## config.mk

```make
export PLATFORM = ihp-sg13g2
export DESIGN_NAME = led_scan_ctrl_flat
export DESIGN_NICKNAME = d
export VERILOG_FILES = /design/src/rtl/led_disp_pkg.sv /design/src/rtl/led_scan_ctrl_if.sv /design/src/rtl/led_frame_buf.sv /design/src/rtl/led_scan_ctrl.sv /design/src/flat_wrapper.sv
export SDC_FILE = /design/constraint.sdc
export NUM_CORES = 1
export LEC_CHECK = 0
export BUFFER_PORTS_ARGS = -buffer_cell sg13g2_buf_2
export CORE_MARGIN = 20
export CORE_UTILIZATION = 35
export CTS_CLUSTER_SIZE = 7
export DETAILED_ROUTE_END_ITERATION = 16
export SYNTH_ARGS = -nofsm -noshare
export SYNTH_HDL_FRONTEND = slang
export SYNTH_SLANG_ARGS = --single-unit
```

## constraint.sdc

```tcl
create_clock -name clk -period 4.1 [get_ports clk]
set_clock_uncertainty 0.15 [all_clocks]
set_input_delay 0.82 -clock clk [delete_from_list [all_inputs] [get_ports clk]]
set_output_delay 0.82 -clock clk [all_outputs]
set_load 0.01 [all_outputs]
```

## src/rtl/led_disp_pkg.sv

```systemverilog
// Shared definitions for the LED scan controller.
//   NUM_COLS / SEG_W : display geometry (columns x segment lines)
//   COL_W            : column index width
//   scan_state_t     : scan FSM states
//   BLANK_PAT        : all segments off (active-low)
package led_disp_pkg;

  localparam int NUM_COLS = 16;
  localparam int SEG_W    = 16;
  localparam int COL_W    = $clog2(NUM_COLS);

  typedef enum logic [1:0] {
    IDLE  = 2'd0,
    BLANK = 2'd1,
    DRIVE = 2'd2
  } scan_state_t;

  localparam logic [SEG_W-1:0] BLANK_PAT = '1;

endpackage

```

## src/rtl/led_scan_ctrl_if.sv

```systemverilog
// Host-side write/swap port of the LED scan controller.
//   wr_valid/wr_ready/wr_addr/wr_data : pattern write into the back buffer
//   swap_req/swap_ack                 : front/back swap request and completion
//
// Handshake: a write transfers on a rising clock edge where wr_valid and
// wr_ready are both high; wr_addr/wr_data must be stable while wr_valid is
// high. wr_valid may be held across cycles where wr_ready is low (no
// transfer happens). swap_req is a one-cycle pulse, ignored while a swap is
// already pending; swap_ack is a one-cycle pulse when the swap takes effect.
interface led_scan_ctrl_if;
  import led_disp_pkg::*;

  logic             wr_valid;
  logic             wr_ready;
  logic [COL_W-1:0] wr_addr;
  logic [SEG_W-1:0] wr_data;
  logic             swap_req;
  logic             swap_ack;

  modport master (
    output wr_valid, wr_addr, wr_data, swap_req,
    input  wr_ready, swap_ack
  );

  modport slave (
    input  wr_valid, wr_addr, wr_data, swap_req,
    output wr_ready, swap_ack
  );

endinterface

```

## src/rtl/led_frame_buf.sv

```systemverilog
// Double-buffered NUM_COLS x SEG_W pattern store.
//   clk, rst_n  : clock, async active-low reset (both banks to BLANK_PAT)
//   wr_en_i     : write wr_data_i into back bank at wr_addr_i
//   rd_addr_i   : combinational read address into the front bank
//   rd_data_o   : front bank contents at rd_addr_i
//   swap_i      : exchange front and back banks
module led_frame_buf
  import led_disp_pkg::*;
(
  input  logic             clk,
  input  logic             rst_n,
  input  logic             wr_en_i,
  input  logic [COL_W-1:0] wr_addr_i,
  input  logic [SEG_W-1:0] wr_data_i,
  input  logic [COL_W-1:0] rd_addr_i,
  input  logic             swap_i,
  output logic [SEG_W-1:0] rd_data_o
);

  logic [SEG_W-1:0] bank_q [2][NUM_COLS];
  logic             front_sel_q;

  always_ff @(posedge clk or negedge rst_n) begin
    if (!rst_n) begin
      for (int b = 0; b < 2; b++) begin
        for (int c = 0; c < NUM_COLS; c++) begin
          bank_q[b][c] <= BLANK_PAT;
        end
      end
      front_sel_q <= 1'b0;
    end else begin
      // The back bank is always the one not selected for display.
      if (wr_en_i) begin
        bank_q[~front_sel_q][wr_addr_i] <= wr_data_i;
      end
      if (swap_i) begin
        front_sel_q <= ~front_sel_q;
      end
    end
  end

  assign rd_data_o = bank_q[front_sel_q][rd_addr_i];

endmodule

```

## src/rtl/led_scan_ctrl.sv

```systemverilog
// Time-multiplexed scan controller for a NUM_COLS x SEG_W LED display.
//   clk, rst_n   : clock, async active-low reset
//   enable       : scan enable; low forces IDLE with all lines off
//   brightness   : PWM level, on-time = (brightness+1)/16 of the dwell
//   host         : write/swap port (slave side of led_scan_ctrl_if)
//   frame_start  : one-cycle pulse on entering BLANK for column 0
//   led_col_n    : one-hot-low column select (registered)
//   led_seg_n    : active-low segment lines (registered)
//   dbg_state_o  : current scan FSM state
module led_scan_ctrl
  import led_disp_pkg::*;
#(
  parameter int unsigned DWELL_CYCLES = 4096,
  parameter int unsigned BLANK_CYCLES = 64
) (
  input  logic                clk,
  input  logic                rst_n,
  input  logic                enable,
  input  logic [3:0]          brightness,
  led_scan_ctrl_if.slave      host,
  output logic                frame_start,
  output logic [NUM_COLS-1:0] led_col_n,
  output logic [SEG_W-1:0]    led_seg_n,
  output scan_state_t         dbg_state_o
);

  localparam int unsigned MAXC    = (DWELL_CYCLES > BLANK_CYCLES) ? DWELL_CYCLES : BLANK_CYCLES;
  localparam int          CNT_W   = $clog2(MAXC);
  localparam int          ON_W    = CNT_W + 1;
  localparam int unsigned ON_STEP = DWELL_CYCLES / 16;
  localparam logic [NUM_COLS-1:0] COL_ONE = NUM_COLS'(1);

  scan_state_t         state_q;
  logic [COL_W-1:0]    col_q;
  logic [CNT_W-1:0]    cnt_q;
  logic [ON_W-1:0]     on_q;
  logic                frame_start_q;
  logic [NUM_COLS-1:0] col_n_q;
  logic [SEG_W-1:0]    seg_n_q;
  logic                swap_pending_q;
  logic                wr_ready_q;
  logic                swap_ack_q;

  logic                blank_end;
  logic                dwell_end;
  logic                last_col;
  logic                frame_entry;
  logic                swap_exec;
  logic                wr_fire;
  logic                swap_set;
  logic                drive_on_next;
  logic [ON_W-1:0]     on_d;
  logic [SEG_W-1:0]    front_data;

  always_comb begin
    blank_end     = (state_q == BLANK) && (cnt_q == CNT_W'(BLANK_CYCLES - 1));
    dwell_end     = (state_q == DRIVE) && (cnt_q == CNT_W'(DWELL_CYCLES - 1));
    last_col      = (col_q == COL_W'(NUM_COLS - 1));
    // Entering BLANK with col 0: either leaving IDLE or wrapping past the last column.
    frame_entry   = enable && ((state_q == IDLE) || (dwell_end && last_col));
    swap_exec     = swap_pending_q && (frame_entry || (state_q == IDLE));
    wr_fire       = host.wr_valid && wr_ready_q;
    swap_set      = host.swap_req && !swap_pending_q;
    // DWELL_CYCLES is a multiple of 16, so this equals ((b+1)*DWELL)>>4 exactly.
    on_d          = ON_W'(ON_STEP) * ON_W'({1'b0, brightness} + 5'd1);
    // Outputs are registered, so decide on the dwell count the next cycle will have.
    drive_on_next = ({1'b0, cnt_q} + ON_W'(1)) < on_q;
  end

  led_frame_buf u_buf (
    .clk       (clk),
    .rst_n     (rst_n),
    .wr_en_i   (wr_fire),
    .wr_addr_i (host.wr_addr),
    .wr_data_i (host.wr_data),
    .rd_addr_i (col_q),
    .swap_i    (swap_exec),
    .rd_data_o (front_data)
  );

  // Scan FSM with registered outputs.
  always_ff @(posedge clk or negedge rst_n) begin
    if (!rst_n) begin
      state_q       <= IDLE;
      col_q         <= '0;
      cnt_q         <= '0;
      on_q          <= '0;
      frame_start_q <= 1'b0;
      col_n_q       <= '1;
      seg_n_q       <= BLANK_PAT;
    end else begin
      frame_start_q <= 1'b0;
      col_n_q       <= '1;
      seg_n_q       <= BLANK_PAT;
      if (!enable) begin
        state_q <= IDLE;
        col_q   <= '0;
        cnt_q   <= '0;
      end else begin
        case (state_q)
          IDLE: begin
            state_q       <= BLANK;
            col_q         <= '0;
            cnt_q         <= '0;
            frame_start_q <= 1'b1;
          end
          BLANK: begin
            if (blank_end) begin
              state_q <= DRIVE;
              cnt_q   <= '0;
              on_q    <= on_d;
              // on_d is never below DWELL_CYCLES/16, so the first dwell cycle is always lit.
              col_n_q <= ~(COL_ONE << col_q);
              seg_n_q <= front_data;
            end else begin
              cnt_q <= cnt_q + 1'b1;
            end
          end
          DRIVE: begin
            if (dwell_end) begin
              state_q       <= BLANK;
              cnt_q         <= '0;
              col_q         <= col_q + 1'b1;
              frame_start_q <= last_col;
            end else begin
              cnt_q <= cnt_q + 1'b1;
              if (drive_on_next) begin
                col_n_q <= ~(COL_ONE << col_q);
                seg_n_q <= front_data;
              end
            end
          end
          default: state_q <= IDLE;
        endcase
      end
    end
  end

  // Write/swap handshake. wr_ready stays low through the swap edge and
  // recovers on the clock after it.
  always_ff @(posedge clk or negedge rst_n) begin
    if (!rst_n) begin
      swap_pending_q <= 1'b0;
      wr_ready_q     <= 1'b1;
      swap_ack_q     <= 1'b0;
    end else begin
      swap_ack_q <= swap_exec;
      if (swap_exec) begin
        swap_pending_q <= 1'b0;
      end else if (swap_set) begin
        swap_pending_q <= 1'b1;
      end
      wr_ready_q <= !(swap_pending_q || swap_set);
    end
  end

  assign host.wr_ready = wr_ready_q;
  assign host.swap_ack = swap_ack_q;
  assign frame_start   = frame_start_q;
  assign led_col_n     = col_n_q;
  assign led_seg_n     = seg_n_q;
  assign dbg_state_o   = state_q;

endmodule
```

## src/flat_wrapper.sv

```systemverilog
// flat-port wrapper written by rule: the top's interface ports become plain ports
module led_scan_ctrl_flat import led_disp_pkg::*;
#(
  parameter int unsigned DWELL_CYCLES = 4096,
  parameter int unsigned BLANK_CYCLES = 64
)
  (clk, rst_n, enable, brightness, frame_start, led_col_n, led_seg_n, dbg_state_o, host_wr_valid, host_wr_addr, host_wr_data, host_swap_req, host_wr_ready, host_swap_ack);
  led_scan_ctrl_if host_i ();
  input  logic clk;
  input  logic rst_n;
  input  logic enable;
  input  logic [3:0] brightness;
  output logic frame_start;
  output logic [NUM_COLS-1:0] led_col_n;
  output logic [SEG_W-1:0] led_seg_n;
  output scan_state_t dbg_state_o;
  input wire logic [$bits(host_i.wr_valid)-1:0] host_wr_valid;
  input wire logic [$bits(host_i.wr_addr)-1:0] host_wr_addr;
  input wire logic [$bits(host_i.wr_data)-1:0] host_wr_data;
  input wire logic [$bits(host_i.swap_req)-1:0] host_swap_req;
  output wire logic [$bits(host_i.wr_ready)-1:0] host_wr_ready;
  output wire logic [$bits(host_i.swap_ack)-1:0] host_swap_ack;
  assign host_i.wr_valid = host_wr_valid;
  assign host_i.wr_addr = host_wr_addr;
  assign host_i.wr_data = host_wr_data;
  assign host_i.swap_req = host_swap_req;
  assign host_wr_ready = host_i.wr_ready;
  assign host_swap_ack = host_i.swap_ack;
  led_scan_ctrl #(.DWELL_CYCLES(DWELL_CYCLES), .BLANK_CYCLES(BLANK_CYCLES)) u_core (.clk(clk), .rst_n(rst_n), .enable(enable), .brightness(brightness), .host(host_i), .frame_start(frame_start), .led_col_n(led_col_n), .led_seg_n(led_seg_n), .dbg_state_o(dbg_state_o));
endmodule
```

# --- Word level (Yosys, flattened, before mapping) ---
# Index checks and enable logic that the tools add are counted.
op_classes:
  n_lt_le_gt_ge: 7
  mux: 37
  reduce_logical: 19
  shift: 1
  bitwise: 6
  addsub: 4
  eq_ne: 9
ops:
  columns: ["cell", "count"]
  rows:
  - ["256-bit two-way mux", 4]
  - ["512-bit bitwise mux", 1]
  - ["256-bit demux with 1-bit select", 1]
  - ["16-bit two-way mux", 11]
  - ["16-bit binary-select mux with 4-bit select", 1]
  - ["16-bit demux with 4-bit select", 1]
  - ["16-bit case mux with 2 select lines", 2]
  - ["12-bit two-way mux", 3]
  - ["12-bit case mux with 3 select lines", 1]
  - ["16-bit NOT", 1]
  - ["1-bit by 4-bit left shift with 16-bit output, first input constant", 1]
  - ["12-bit by 1-bit adder with 13-bit output, second input constant", 1]
  - ["13-bit < comparator", 1]
  - ["12-bit by 1-bit adder with 12-bit output, second input constant", 1]
  - ["12-bit equality test, second input constant", 1]
  - ["12-bit by 6-bit equality test with 1-bit output, second input constant", 1]
  - ["5-bit >= comparator, second input constant", 2]
  - ["4-bit NOT with 5-bit output", 2]
  - ["1-bit logical AND", 9]
  - ["4-bit two-way mux", 2]
  - ["4-bit case mux with 2 select lines", 1]
  - ["2-bit two-way mux", 3]
  - ["3-bit by 2-bit inequality test with 1-bit output, second input constant", 2]
  - ["2-bit case mux with 3 select lines", 1]
  - ["other kinds (20)", 29]
totals:
  word_cells: 126
  ff_bits: 572
  output_inout_bits: 37

# --- Logic depth before layout (Yosys ltp) ---
# Gate-level depths: netlist of run 1.
logic_depth:
  ltp_word: 11
  ltp_mapped: 10
  ltp_nobuf: 5

# --- Modules after synthesis ---
# From an unflattened synthesis of run 1, not the netlist that was laid out.
unflattened:
  cells_unflattened: 2570
  area_unflattened_um2: 50251.8
by_module_without_submodules:
  columns: ["mod", "n_inst", "area_per_inst_um2", "cells_each", "seq_area_each_um2"]
  rows:
  - ["led_frame_buf", 1, 44529.5, 2212, 25131.3]
  - ["led_scan_ctrl", 1, 5722.3, 358, 2890.3]

# --- Worst setup path after synthesis of run 1 ---
# Ideal clock, no wire load.
synth_timing:
  kind: "input-to-reg"
  startpoint: "input enable"
  endpoint: "register u_core.col_n_q[0], in the netlist u_core.led_col_n[0]"
  stages: 8
  t_arrival_ns: 1.591
  n_path_buf: 3
  t_required_ns: 3.812
  setup_ns: 0.138
  slack_ns: 2.221
  path_cell_list: "buf_2 -> nand2b_1 -> nor4_1 -> a221oi_1 -> and4_1 -> buf_4 -> buf_8 -> a221oi_1"
synth_between:
  elab_chain_cells: 1
synth_lines:
  columns: ["element", "line_no", "source"]
  rows:
  - ["start, declared", "flat_wrapper.sv:11", "input logic enable;"]
  - ["16-bit two-way mux", "led_scan_ctrl.sv:95", "if (!enable) begin"]
  - ["end signal, assigned", "led_scan_ctrl.sv:113", "col_n_q <= ~(COL_ONE << col_q);"]
  - ["end signal, assigned", "led_scan_ctrl.sv:128", "col_n_q <= ~(COL_ONE << col_q);"]
  - ["end, declared", "led_scan_ctrl.sv:38", "logic [NUM_COLS-1:0] col_n_q;"]
# No other way between the ends.
# A chain may end at the register's enable or synchronous reset.

# --- Worst setup path in the final report of run 1 ---
layout_timing:
  startpoint: "register u_core.col_q[0]"
  endpoint: "register u_core.seg_n_q[8], in the netlist u_core.led_seg_n[8]"
layout_between:
  elab_chain_cells: 8
  elab_cells_between_ends: 9
  classes_between: "mux (8); bitwise (1)"
layout_lines:
  columns: ["element", "line_no", "source"]
  rows:
  - ["start, declared", "led_scan_ctrl.sv:34", "logic [COL_W-1:0] col_q;"]
  - ["start signal, assigned", "led_scan_ctrl.sv:123", "col_q <= col_q + 1'b1;"]
  - ["4-bit NOT with 5-bit output (implied by the code) *", "led_frame_buf.sv:42", "assign rd_data_o = bank_q[front_sel_q][rd_addr_i];"]
  - ["16-bit binary-select mux with 4-bit select *", "led_frame_buf.sv:42", null]
  - ["16-bit two-way mux (implied by the code) * (2 in series)", "led_frame_buf.sv:42", null]
  - ["16-bit two-way mux", "led_scan_ctrl.sv:127", "if (drive_on_next) begin"]
  - ["16-bit two-way mux", "led_scan_ctrl.sv:120", "if (dwell_end) begin"]
  - ["16-bit case mux with 2 select lines *", "led_scan_ctrl.sv:100", "case (state_q)"]
  - ["16-bit two-way mux *", "led_scan_ctrl.sv:95", null]
  - ["end signal, assigned", "led_scan_ctrl.sv:114", "seg_n_q <= front_data;"]
  - ["end signal, assigned", "led_scan_ctrl.sv:129", "seg_n_q <= front_data;"]
  - ["end, declared", "led_scan_ctrl.sv:39", "logic [SEG_W-1:0] seg_n_q;"]
# Mark *: on every way between the ends. The rest lies on a longest branch, timed or not. The select of a mux whose other input is x is not followed.

==> results of run 1 <==
critical path, stage by stage (launching register included):
cell and delay (ns):
dfrbpq_1 0.40, buf_1 0.29, buf_1 0.28, buf_1 0.36, mux4_1 0.32, a22oi_1 0.17, nand2_1 0.21, a21oi_1 0.21
a221oi_1 0.08
routing by layer:
layer   share of wire (%)  wire (µm)
Metal2                 50      48400
Metal3                 47      45900
Metal4                3.3       3250
Metal5               0.18        172
logic make-up (layout without fill, tap and decap cells):
logic type	after synthesis	in the layout	share of synthesized area, %
buffers and inverters	349	616	6.87
XOR/XNOR	5	5	0.150
AND/OR/NAND/NOR	703	703	11.2
AO/OA/AOI/OAI	692	692	13.6
flip-flops	572	572	58.0
multiplexers	131	131	10.2
metrics by stage:
step | power [mW] | utilization, % | hold WS [ns]
2_1_floorplan | 9.61 | - | 0.112
3_3_place_gp | 9.96 | 35.8 | 0.120
3_5_place_dp | 10.0 | 35.8 | 0.125
4_1_cts | 15.8 | 39.6 | 0.132
5_1_grt | 16.2 | 39.6 | 0.138
6_report | 15.8 | 39.6 | 0.129
flip-flops by register name, indices dropped and copies added (netlist names):
name,cells
u_core.host.swap_ack,1
u_core.swap_pending_q,1
u_core.u_buf.bank_q,512
u_core.cnt_q,12
u_core.host.wr_ready,1
u_core.u_buf.front_sel_q,1
u_core.frame_start,1
u_core.on_q,5
u_core.col_q,4
u_core.dbg_state_o,2
u_core.led_seg_n,16
u_core.led_col_n,16
how the worst max path moves through the flow:
stage	end	slack [ns]
floorplan	u_core.led_col_n[0]	2.22
global placement	u_core.led_seg_n[9]	1.48
detailed placement	u_core.led_seg_n[7]	1.49
CTS	u_core.led_seg_n[9]	1.47
global route	u_core.led_seg_n[8]	1.36
finish	u_core.led_seg_n[8]	1.49
cell usage after synthesis, types with 7 or more instances:
cell type | number | share of area [%]
nor2b_1 | 8 | 0.15
o21ai_1 | 519 | 9.7
dfrbpq_1 | 572 | 58
nand2_1 | 578 | 8.7
nor2_1 | 38 | 0.57
buf_2 | 132 | 2.5
buf_8 | 19 | 0.93
a21oi_1 | 69 | 1.3
inv_1 | 45 | 0.51
buf_4 | 23 | 0.69
and2_1 | 9 | 0.17
a22oi_1 | 66 | 1.5
nor3_1 | 10 | 0.19
buf_1 | 126 | 1.9
nand2b_1 | 9 | 0.17
mux4_1 | 128 | 10
nor4_1 | 7 | 0.16
nand3_1 | 19 | 0.36
a221oi_1 | 35 | 1.1
power by group:
| part | total (mW) | internal [mW] | switching [mW] |
|---|---|---|---|
| registers | 9.02 | 8.73 | 0.295 |
| clock network | 5.79 | 3.99 | 1.79 |
| logic | 0.975 | 0.403 | 0.572 |
cell type report:
type | count | area share (%)
Multi-Input combinational cell | 1531 | 31.6
Clock buffer | 113 | 9.52
Inverter | 45 | 0.455
Clock inverter | 1 | 0.0135
Timing Repair Buffer | 457 | 6.40
Sequential cell | 572 | 52.0
==> metrics.md, run 1 <==
| Metric | Value |
|---|---|
| Run status | complete, but fails checks |
| Violated checks | max-fanout violations |
| Largest voltage drop on the vdd net | 6270 µV |
| Wire length reported by the detailed router | 97.8 mm |
| Count of placed standard cells including taps | 2605 |
| Clock period minus final worst setup slack | 2.61 ns |
| Gr usage total | 7.39% |
| Setup violators final | 0 |
| Worst slack at placement | 1.49 ns |
| Largest net degree at the start of global routing | 17 |
| Buffer levels on the longest clock path | 3 |
| Worst Setup Start Kind | flop |
| Reg-to-Reg Start | u_core.col_q[0] |
| Clock root buffer | buf_16 |
| Commonest non-fill, non-tap cell in the layout | nand2_1 |
| Post-detail-place hpwl | 74.1 mm |
| TritonCTS clock tree | built |
| Overall die height | 412 µm |
| Global-route wire length before repair | 149 mm |
| Clock-pin slew of the registers on the worst-case setup and hold paths | 0.02 ns |
| Remaining antenna violation count | 0 |
| Setup_tns | 0 ns |
| Max transition margin | 75.3% |
| Site row count | 97 |
| Terminating pin of the worst hold path | u_core.u_buf.bank_q[21] |
| Io pins | 66 |
| Placed Area | 48700 µm² |
| Cell variety after synth | 35 |
| Final Instance Count excl. Fillers | 2719 |
| Net Count, Synth | 2481 |
| Post-CTS Hold Buffers | 0 |
| Metal2 demand-to-capacity share in global routing | 17.5% |
| Ratio of total power to cell area | 293 nW/µm² |
| Violation count after the first detailed-route iteration | 1064 |
| DRC violation count after routing | 0 |
| Worst reg2reg path depth | 8 |
| Nets@finish | 2735 |
| Fill cell count | 8011 |
| CTS HTree Levels | 4 |
| Worst reg2reg path endpoint | u_core.led_seg_n[8] |
| Inserted Diodes | 0 |
| Routed wire per std cell | 36.0 µm |
| Launch instance of the worst min-delay path | u_core.u_buf.bank_q[21] |
| Antenna violations before repair | 0 |
| Max-fanout violation count | 1 |
| Count of warnings emitted by yosys | 1 |
| Kind of critical path | reg2reg |
| Critical Path Fanout Max | 7 |
| Vias per cell | 7.23 |
| Num CTS Buffers | 99 |
| Grt Metal3 use | 12.4% |
| Die area | 169000 µm² |
| Metal4 routing resource usage after global routing | 0.0639% |
| Number of setup buffers added after CTS | 0 |
| Least-Margin Pin Slew | 0.620 ns |
| Clock network latency to the later pin of the worst-skew pair | 0.35 ns |
| Worst setup slack for register-to-register paths | 1.49 ns |
| Top_reg_cell synth | dfrbpq_1 |
| Worst min-delay path category | reg2reg |
| Unrepaired setup endpoints after global routing | false |
| TritonRoute pass-1 iters | 4 |
| N_taps | 0 |
| Max-cap viol count | 0 |
| Die W | 412 µm |
| Share of layout cells above drive strength 1 | 7.25% |
| Number of global-route vias before repair | 19900 |
| Finished Cell Area | 53900 µm² |
| Sequential area share after synthesis | 58.0% |
| Post-CTS resize count | 0 |
| GRT Residual Overflow | 0 |
| Final Max Tran Viols | 0 |
| Ratio of final minimum period to clock period | 63.6% |
| Highest Clock Rate | 383 MHz |
| Area growth, synth to finish | 11.4% |
| Commonest cells after routing, fill and taps aside | 578 x nand2_1, 572 x dfrbpq_1, 519 x o21ai_1, 384 x buf_1, 128 x mux4_1 |
| Post-synthesis instance area | 48300 µm² |
| Setup WS post-layout | 1.49 ns |
| Gate Count Post-Synth | 2452 |
| Effective utilization at floorplan | 35.5% |
| Final-report hold violation count | 0 |
| Kind of end point of the critical path | flop |
| Worst setup startpoint | u_core.col_q[0] |
| Required time worst endpoint | 4.15 ns |
| Total core area | 136000 µm² |
| Arrival time reported for the critical path endpoint | 2.66 ns |
| Worst hold path depth | 2 |
| Routing layer with the top usage in global route | Metal2 |
| Placer's final routability congestion estimate | 0.521 |
| Total of flip-flops plus latches after synthesis | 572 |
| Total area of multi-input combinational cells | 17000 µm² |
| TritonCTS Sinks | 572 |
| Port Buffer Count | 65 |
| Register area | 28000 µm² |
| Vias | 19700 |
| Per-instance average area after synthesis | 19.7 µm² |
| Reported leakage power | 5510 nW |
(Power assumes the default switching activity.)
==> run 2, diff against run 1 <==
- clock period: 4.1 -> 2.72 ns (I/O delays scaled with it)
==> metrics.md, run 2 (synthesis gave the netlist of run 1 again) <==
| Metric | Value |
|---|---|
| Run status | complete, but fails checks (unchanged) |
| Violated checks | max-fanout violations (unchanged) |
| Net switching power figure | 4.03 mW (was 2.66 mW) |
| Kind of critical path | reg2reg (unchanged) |
| Port Buffer Count | 65 (unchanged) |
| Nets@finish | 2786 (was 2735) |
| Sum of Metal4 wire segment lengths after detailed routing | 3.18 mm (was 3.25 mm) |
| Minimum hold slack | 0.128 ns (was 0.129 ns) |
| Vias per cell | 7.13 (was 7.23) |
| N_taps | 0 (unchanged) |
| Gr usage total | 7.44% (was 7.39%) |
| Count of placed standard cells including taps | 2656 (was 2605) |
| Wire length reported by the detailed router | 98.8 mm (was 97.8 mm) |
| Number of global-route vias before repair | 20000 (was 19900) |
| Max transition margin | 73.2% (was 75.3%) |
| Metal4 routing resource usage after global routing | 0.273% (was 0.0639%) |
| DRC violation count after routing | 0 (unchanged) |
| Arrival time reported for the critical path endpoint | 2.15 ns (was 2.66 ns) |
| Share of layout cells above drive strength 1 | 8.45% (was 7.25%) |
| TritonCTS clock tree | built (unchanged) |
| Commonest non-fill, non-tap cell in the layout | nand2_1 (unchanged) |
| Setup WS post-layout | 0.617 ns (was 1.49 ns) |
| Clock period minus final worst setup slack | 2.10 ns (was 2.61 ns) |
| Total core area | 136000 µm² (unchanged) |
| Least-Margin Pin Slew | 0.673 ns (was 0.620 ns) |
| Switching fraction of total power | 16.9% (about the same) |
| Placer's final routability congestion estimate | 0.521 (about the same) |
| Register bank with the most flops | u_core.u_buf.bank_q (unchanged) |
| Post-CTS resize count | 0 (unchanged) |
| TritonRoute pass-1 iters | 5 (was 4) |
| Final Instance Count excl. Fillers | 2770 (was 2719) |
| Share of the core filled with cells | 40.0% (was 39.6%) |
| Worst hold path depth | 2 (unchanged) |
| Slowest Stage Delay on Critical Path | 0.39 ns (was 0.40 ns) |
| Unrepaired setup endpoints after global routing | false (unchanged) |
| Final-report hold violation count | 0 (unchanged) |
| Die W | 412 µm (unchanged) |
| Terminating pin of the worst hold path | u_core.u_buf.bank_q[469] (was u_core.u_buf.bank_q[21]) |
| Vias | 19800 (was 19700) |
| Clock network latency to the later pin of the worst-skew pair | 0.34 ns (was 0.35 ns) |
| Post-CTS Hold Buffers | 0 (unchanged) |
| Buffer levels on the longest clock path | 3 (unchanged) |
| Finished Cell Area | 54400 µm² (was 53900 µm²) |
| Io pins | 66 (unchanged) |
| Commonest cells after routing, fill and taps aside | 578 x nand2_1, 572 x dfrbpq_1, 519 x o21ai_1, 398 x buf_1, 128 x mux4_1 (was 578 x nand2_1, 572 x dfrbpq_1, 519 x o21ai_1, 384 x buf_1, 128 x mux4_1) |
| Highest Clock Rate | 475 MHz (was 383 MHz) |
| Number of setup buffers added after CTS | 0 (unchanged) |
| Overall power consumption | 23.8 mW (was 15.8 mW) |
| Overall die height | 412 µm (unchanged) |
| Post-detail-place hpwl | 74.6 mm (was 74.1 mm) |
| Global-route wire length before repair | 149 mm (about the same) |
| Portion of total power attributed to the clock network | 36.7% (about the same) |
| Metal3 routed wirelength | 45.9 mm (unchanged) |
| Num CTS Buffers | 99 (unchanged) |
| Max-cap viol count | 0 (unchanged) |
| Setup_tns | 0 ns (unchanged) |
| Critical Path Fanout Max | 8 (was 7) |
| Required time worst endpoint | 2.77 ns (was 4.15 ns) |
| Remaining antenna violation count | 0 (unchanged) |
| Largest net degree at the start of global routing | 17 (unchanged) |
| Routed wire per std cell | 35.7 µm (was 36.0 µm) |
| CTS HTree Levels | 4 (unchanged) |
| Metal2 demand-to-capacity share in global routing | 17.5% (about the same) |
| Clock root buffer | buf_16 (unchanged) |
| Combinational cell fraction of total power | 6.2% (about the same) |
| Launch instance of the worst min-delay path | u_core.u_buf.bank_q[469] (was u_core.u_buf.bank_q[21]) |
| Max-fanout violation count | 1 (unchanged) |
| Violation count after the first detailed-route iteration | 1222 (was 1064) |
| Ratio of total power to cell area | 438 nW/µm² (was 293 nW/µm²) |
| Reg-to-Reg Start | u_core.col_q[0] (unchanged) |
| Max reg flops | 512 (unchanged) |
| Worst min-delay path category | reg2reg (unchanged) |
| Worst Setup Start Kind | flop (unchanged) |
| TritonCTS Sinks | 572 (unchanged) |
| Setup violators final | 0 (unchanged) |
| Worst slack at placement | 0.541 ns (was 1.49 ns) |
| Placed Area | 49200 µm² (was 48700 µm²) |
| Routing layer with the top usage in global route | Metal2 (unchanged) |
| Die area | 169000 µm² (unchanged) |
| Area growth, synth to finish | 12.4% (was 11.4%) |
| Effective utilization at floorplan | 35.5% (unchanged) |
| Final Max Tran Viols | 0 (unchanged) |
| Grt Metal3 use | 12.4% (about the same) |
| Antenna violations before repair | 0 (unchanged) |
| Ratio of final minimum period to clock period | 77.3% (was 63.6%) |
| Site row count | 97 (unchanged) |
| Inserted Diodes | 0 (unchanged) |
| Worst reg2reg path depth | 8 (unchanged) |
| Worst setup slack for register-to-register paths | 0.62 ns (was 1.49 ns) |
| Sequential share of power | 57.1% (about the same) |
| Ordered list of cells on the worst path | buf_2, buf_1, buf_2, mux4_1, a22oi_1, a21oi_1, a21oi_1, a221oi_1 (was buf_1, buf_1, buf_1, mux4_1, a22oi_1, nand2_1, a21oi_1, a221oi_1) |
| Internal cell power | 19.8 mW (was 13.1 mW) |
| Largest voltage drop on the vdd net | 10700 µV (was 6270 µV) |
| Clock-pin slew of the registers on the worst-case setup and hold paths | 0.02 ns (about the same) |
| Worst reg2reg path endpoint | u_core.led_seg_n[8] (unchanged) |
| Kind of end point of the critical path | flop (unchanged) |
| Reported leakage power | 5480 nW (was 5510 nW) |
| Metal2 WL | 49.6 mm (was 48.4 mm) |
| Cell at the slowest stage of the critical path | dfrbpq_1 (unchanged) |
| GRT Residual Overflow | 0 (unchanged) |
-- run 2: cell count changes in the layout (fill, tap and decap cells not counted), sizes merged --
cell,delta
buf,+51
-- run 2: worst max-delay path by stage --
| stage | startpoint | end | slack, ns | depth (start not counted) |
|---|---|---|---|---|
| floorplan | enable | u_core.led_col_n[0] | 1.12 | 8 |
| global placement | host_wr_valid | u_core.u_buf.bank_q[114] | 0.60 | 9 |
| detailed placement | host_wr_valid | u_core.u_buf.bank_q[121] | 0.54 | 8 |
| CTS | u_core.col_q[0] | u_core.led_seg_n[5] | 0.61 | 8 |
| global route | u_core.col_q[0] | u_core.led_seg_n[5] | 0.50 | 8 |
| finish | u_core.col_q[0] | u_core.led_seg_n[8] | 0.62 | 8 |
-- run 2: power by group through the flow --
stage          clock (mW)  sequential, mW  combinational [mW]
2_1_floorplan           0            13.5               0.979
3_5_place_dp            0            13.7                1.45
5_1_grt              9.08            13.7                1.65
3_3_place_gp            0            13.6                1.38
6_report             8.74            13.6                1.48
4_1_cts              8.76            13.6                1.47
-- run 2: layout make-up --
type | instances | area, µm²
multi-input combinational | 1531 | 17000
sequential | 572 | 28000
fill | 7996 | 81700
clock inverter | 1 | 7.26
clock buffer | 113 | 5130
timing repair buffer | 508 | 3960
inverter | 45 | 245
-- run 2: per-layer routing --
layer   up-vias  share of wire (%)
Metal5        -              0.048
Metal1     9744                  -
Metal4        4                3.2
Metal3      432                 46
Metal2     9578                 50
-- run 2: critical path: cells and delay by family (launching register included) --
kind / cells / cell delay, ns
muxes: 1 / 0.27
AOI/OAI and AO/OA: 4 / 0.45
buffers and inverters: 3 / 0.69
DFF: 1 / 0.39
==> run 3, diff against run 2 <==
- clock period: 2.72 -> 2.14 ns (I/O delays scaled with it)
==> metrics.md, run 3 (synthesis gave the netlist of run 1 again) <==
| Metric | Value |
|---|---|
| Number of global-route vias before repair | 20200 (was 20000) |
| Wire length reported by the detailed router | 98.3 mm (was 98.8 mm) |
| Switching fraction of total power | 16.9% (about the same) |
| Max-fanout violation count | 1 (unchanged) |
| Reg-to-Reg Start | u_core.col_q[1] (was u_core.col_q[0]) |
| Max reg flops | 512 (unchanged) |
| Die W | 412 µm (unchanged) |
| Inserted Diodes | 0 (unchanged) |
| Share of layout cells above drive strength 1 | 10.2% (was 8.45%) |
| Worst hold path depth | 2 (unchanged) |
| Worst reg2reg path depth | 7 (was 8) |
| Count of placed standard cells including taps | 2679 (was 2656) |
| Final Instance Count excl. Fillers | 2793 (was 2770) |
| Commonest cells after routing, fill and taps aside | 578 x nand2_1, 572 x dfrbpq_1, 519 x o21ai_1, 371 x buf_1, 129 x buf_2 (was 578 x nand2_1, 572 x dfrbpq_1, 519 x o21ai_1, 398 x buf_1, 128 x mux4_1) |
| Required time worst endpoint | 2.19 ns (was 2.77 ns) |
| Kind of end point of the critical path | flop (unchanged) |
| Ordered list of cells on the worst path | buf_4, buf_1, mux4_1, a22oi_1, nand2_1, a21oi_1, a221oi_1 (was buf_2, buf_1, buf_2, mux4_1, a22oi_1, a21oi_1, a21oi_1, a221oi_1) |
| Setup_tns | 0 ns (unchanged) |
| Unrepaired setup endpoints after global routing | false (unchanged) |
| Slowest Stage Delay on Critical Path | 0.34 ns (was 0.39 ns) |
| Launch instance of the worst min-delay path | brightness[0] (was u_core.u_buf.bank_q[469]) |
| Internal cell power | 25.2 mW (was 19.8 mW) |
| Minimum hold slack | 0.128 ns (about the same) |
| Worst Setup Start Kind | flop (unchanged) |
| CTS HTree Levels | 4 (unchanged) |
| Reported leakage power | 5470 nW (was 5480 nW) |
| Violation count after the first detailed-route iteration | 1231 (was 1222) |
| Placer's final routability congestion estimate | 0.521 (unchanged) |
| Metal3 routed wirelength | 46.2 mm (was 45.9 mm) |
| Terminating pin of the worst hold path | u_core.on_q[8] (was u_core.u_buf.bank_q[469]) |
| Routed wire per std cell | 35.2 µm (was 35.7 µm) |
| Vias per cell | 7.10 (was 7.13) |
| Kind of critical path | reg2reg (unchanged) |
| Worst reg2reg path endpoint | u_core.led_seg_n[7] (was u_core.led_seg_n[8]) |
| GRT Residual Overflow | 0 (unchanged) |
| Final Max Tran Viols | 0 (unchanged) |
| Gr usage total | 7.40% (was 7.44%) |
| Final-report hold violation count | 0 (unchanged) |
| Critical Path Fanout Max | 8 (unchanged) |
| DRC violation count after routing | 0 (unchanged) |
| Clock period minus final worst setup slack | 1.93 ns (was 2.10 ns) |
| Io pins | 66 (unchanged) |
| Sum of Metal4 wire segment lengths after detailed routing | 2.71 mm (was 3.18 mm) |
| Antenna violations before repair | 0 (unchanged) |
| Overall die height | 412 µm (unchanged) |
| Number of setup buffers added after CTS | 0 (unchanged) |
| Clock network latency to the later pin of the worst-skew pair | 0.35 ns (was 0.34 ns) |
| Num CTS Buffers | 99 (unchanged) |
| Effective utilization at floorplan | 35.5% (unchanged) |
| Clock root buffer | buf_16 (unchanged) |
| Largest voltage drop on the vdd net | 12100 µV (was 10700 µV) |
| Worst setup slack for register-to-register paths | 0.21 ns (was 0.62 ns) |
| Worst min-delay path category | in2reg (was reg2reg) |
| Post-detail-place hpwl | 73.4 mm (was 74.6 mm) |
| Register bank with the most flops | u_core.u_buf.bank_q (unchanged) |
| Commonest non-fill, non-tap cell in the layout | nand2_1 (unchanged) |
| TritonRoute pass-1 iters | 5 (unchanged) |
| Highest Clock Rate | 518 MHz (was 475 MHz) |
| Die area | 169000 µm² (unchanged) |
| Metal2 WL | 49.4 mm (was 49.6 mm) |
| Cell at the slowest stage of the critical path | dfrbpq_1 (unchanged) |
| Largest net degree at the start of global routing | 17 (unchanged) |
| Run status | complete, but fails checks (unchanged) |
| Portion of total power attributed to the clock network | 36.7% (about the same) |
| Buffer levels on the longest clock path | 3 (unchanged) |
| TritonCTS Sinks | 572 (unchanged) |
| Arrival time reported for the critical path endpoint | 1.98 ns (was 2.15 ns) |
| Crit path buffers/inverters | 2 (was 3) |
| Setup violators final | 0 (unchanged) |
| Port Buffer Count | 65 (unchanged) |
| Violated checks | max-fanout violations (unchanged) |
| Nets@finish | 2809 (was 2786) |
| Clock-pin slew of the registers on the worst-case setup and hold paths | 0.02 ns (about the same) |
| Finished Cell Area | 54800 µm² (was 54400 µm²) |
| Area growth, synth to finish | 13.4% (was 12.4%) |
| Max transition margin | 85.1% (was 73.2%) |
| Ratio of total power to cell area | 552 nW/µm² (was 438 nW/µm²) |
| Site row count | 97 (unchanged) |
| Vias | 19800 (about the same) |
| Max-cap viol count | 0 (unchanged) |
| Ratio of final minimum period to clock period | 90.2% (was 77.3%) |
| Sequential share of power | 57.1% (about the same) |
| N_taps | 0 (unchanged) |
| Combinational cell fraction of total power | 6.2% (about the same) |
| Fill cell count | 7949 (was 7996) |
| Total core area | 136000 µm² (unchanged) |
| Remaining antenna violation count | 0 (unchanged) |
| Placed Area | 49700 µm² (was 49200 µm²) |
| Net switching power figure | 5.12 mW (was 4.03 mW) |
| Least-Margin Pin Slew | 0.373 ns (was 0.673 ns) |
| Delay-heaviest family, CP | buffers and inverters (unchanged) |
| TritonCTS clock tree | built (unchanged) |
| Global-route wire length before repair | 148 mm (was 149 mm) |
run 3: area by class of cell:
| type | count | area (µm²) | area share, % |
|---|---|---|---|
| clock buffer | 113 | 5130 | 9.35 |
| clock inverter | 1 | 7.26 | 0.0132 |
| inverter | 45 | 245 | 0.447 |
| multi-input combinational | 1531 | 17000 | 31.0 |
| sequential | 572 | 28000 | 51.1 |
| timing repair buffer | 531 | 4390 | 8.02 |
run 3: what timing repair did:
item / CTS / global route
hold buffers: 0 / 0
endpoints found under the setup margin: 0 / 4
resized for setup: 0 / 2
run 3: power by group through the flow:
stage               Combinational, mW  Sequential (mW)  Clock [mW]
floorplan                        1.24             17.2           0
global placement                 1.76             17.3           0
detailed placement               1.85             17.4           0
CTS                              1.87             17.3        11.1
global route                     2.11             17.4        11.5
finish                           1.89             17.3        11.1
run 3: worst max path at each step:
stage	cells after the start	endpoint	start	slack [ns]
2_1_floorplan	8	u_core.led_col_n[0]	enable	0.65
3_3_place_gp	7	u_core.led_seg_n[12]	u_core.col_q[3]	0.15
3_5_place_dp	7	u_core.led_seg_n[5]	u_core.col_q[3]	0.15
4_1_cts	7	u_core.led_seg_n[8]	u_core.col_q[3]	0.12
5_1_grt	7	u_core.led_seg_n[7]	u_core.col_q[1]	0.05
6_report	7	u_core.led_seg_n[7]	u_core.col_q[1]	0.21
run 3: routing by layer:
layer	share of wire (%)	track usage, %
Metal5	0.037	0
Metal4	2.8	0.0713
Metal3	47	12.5
Metal2	50	17.4
run 3: stage by stage:
step	worst slack, ns	total power [mW]	utilization [%]
detailed placement	0.153	19.2	36.5
finish	0.209	30.3	40.3
global placement	0.147	19.1	36.5
global route	0.0482	31.0	40.3
floorplan	0.653	18.4	-
CTS	0.117	30.3	40.3
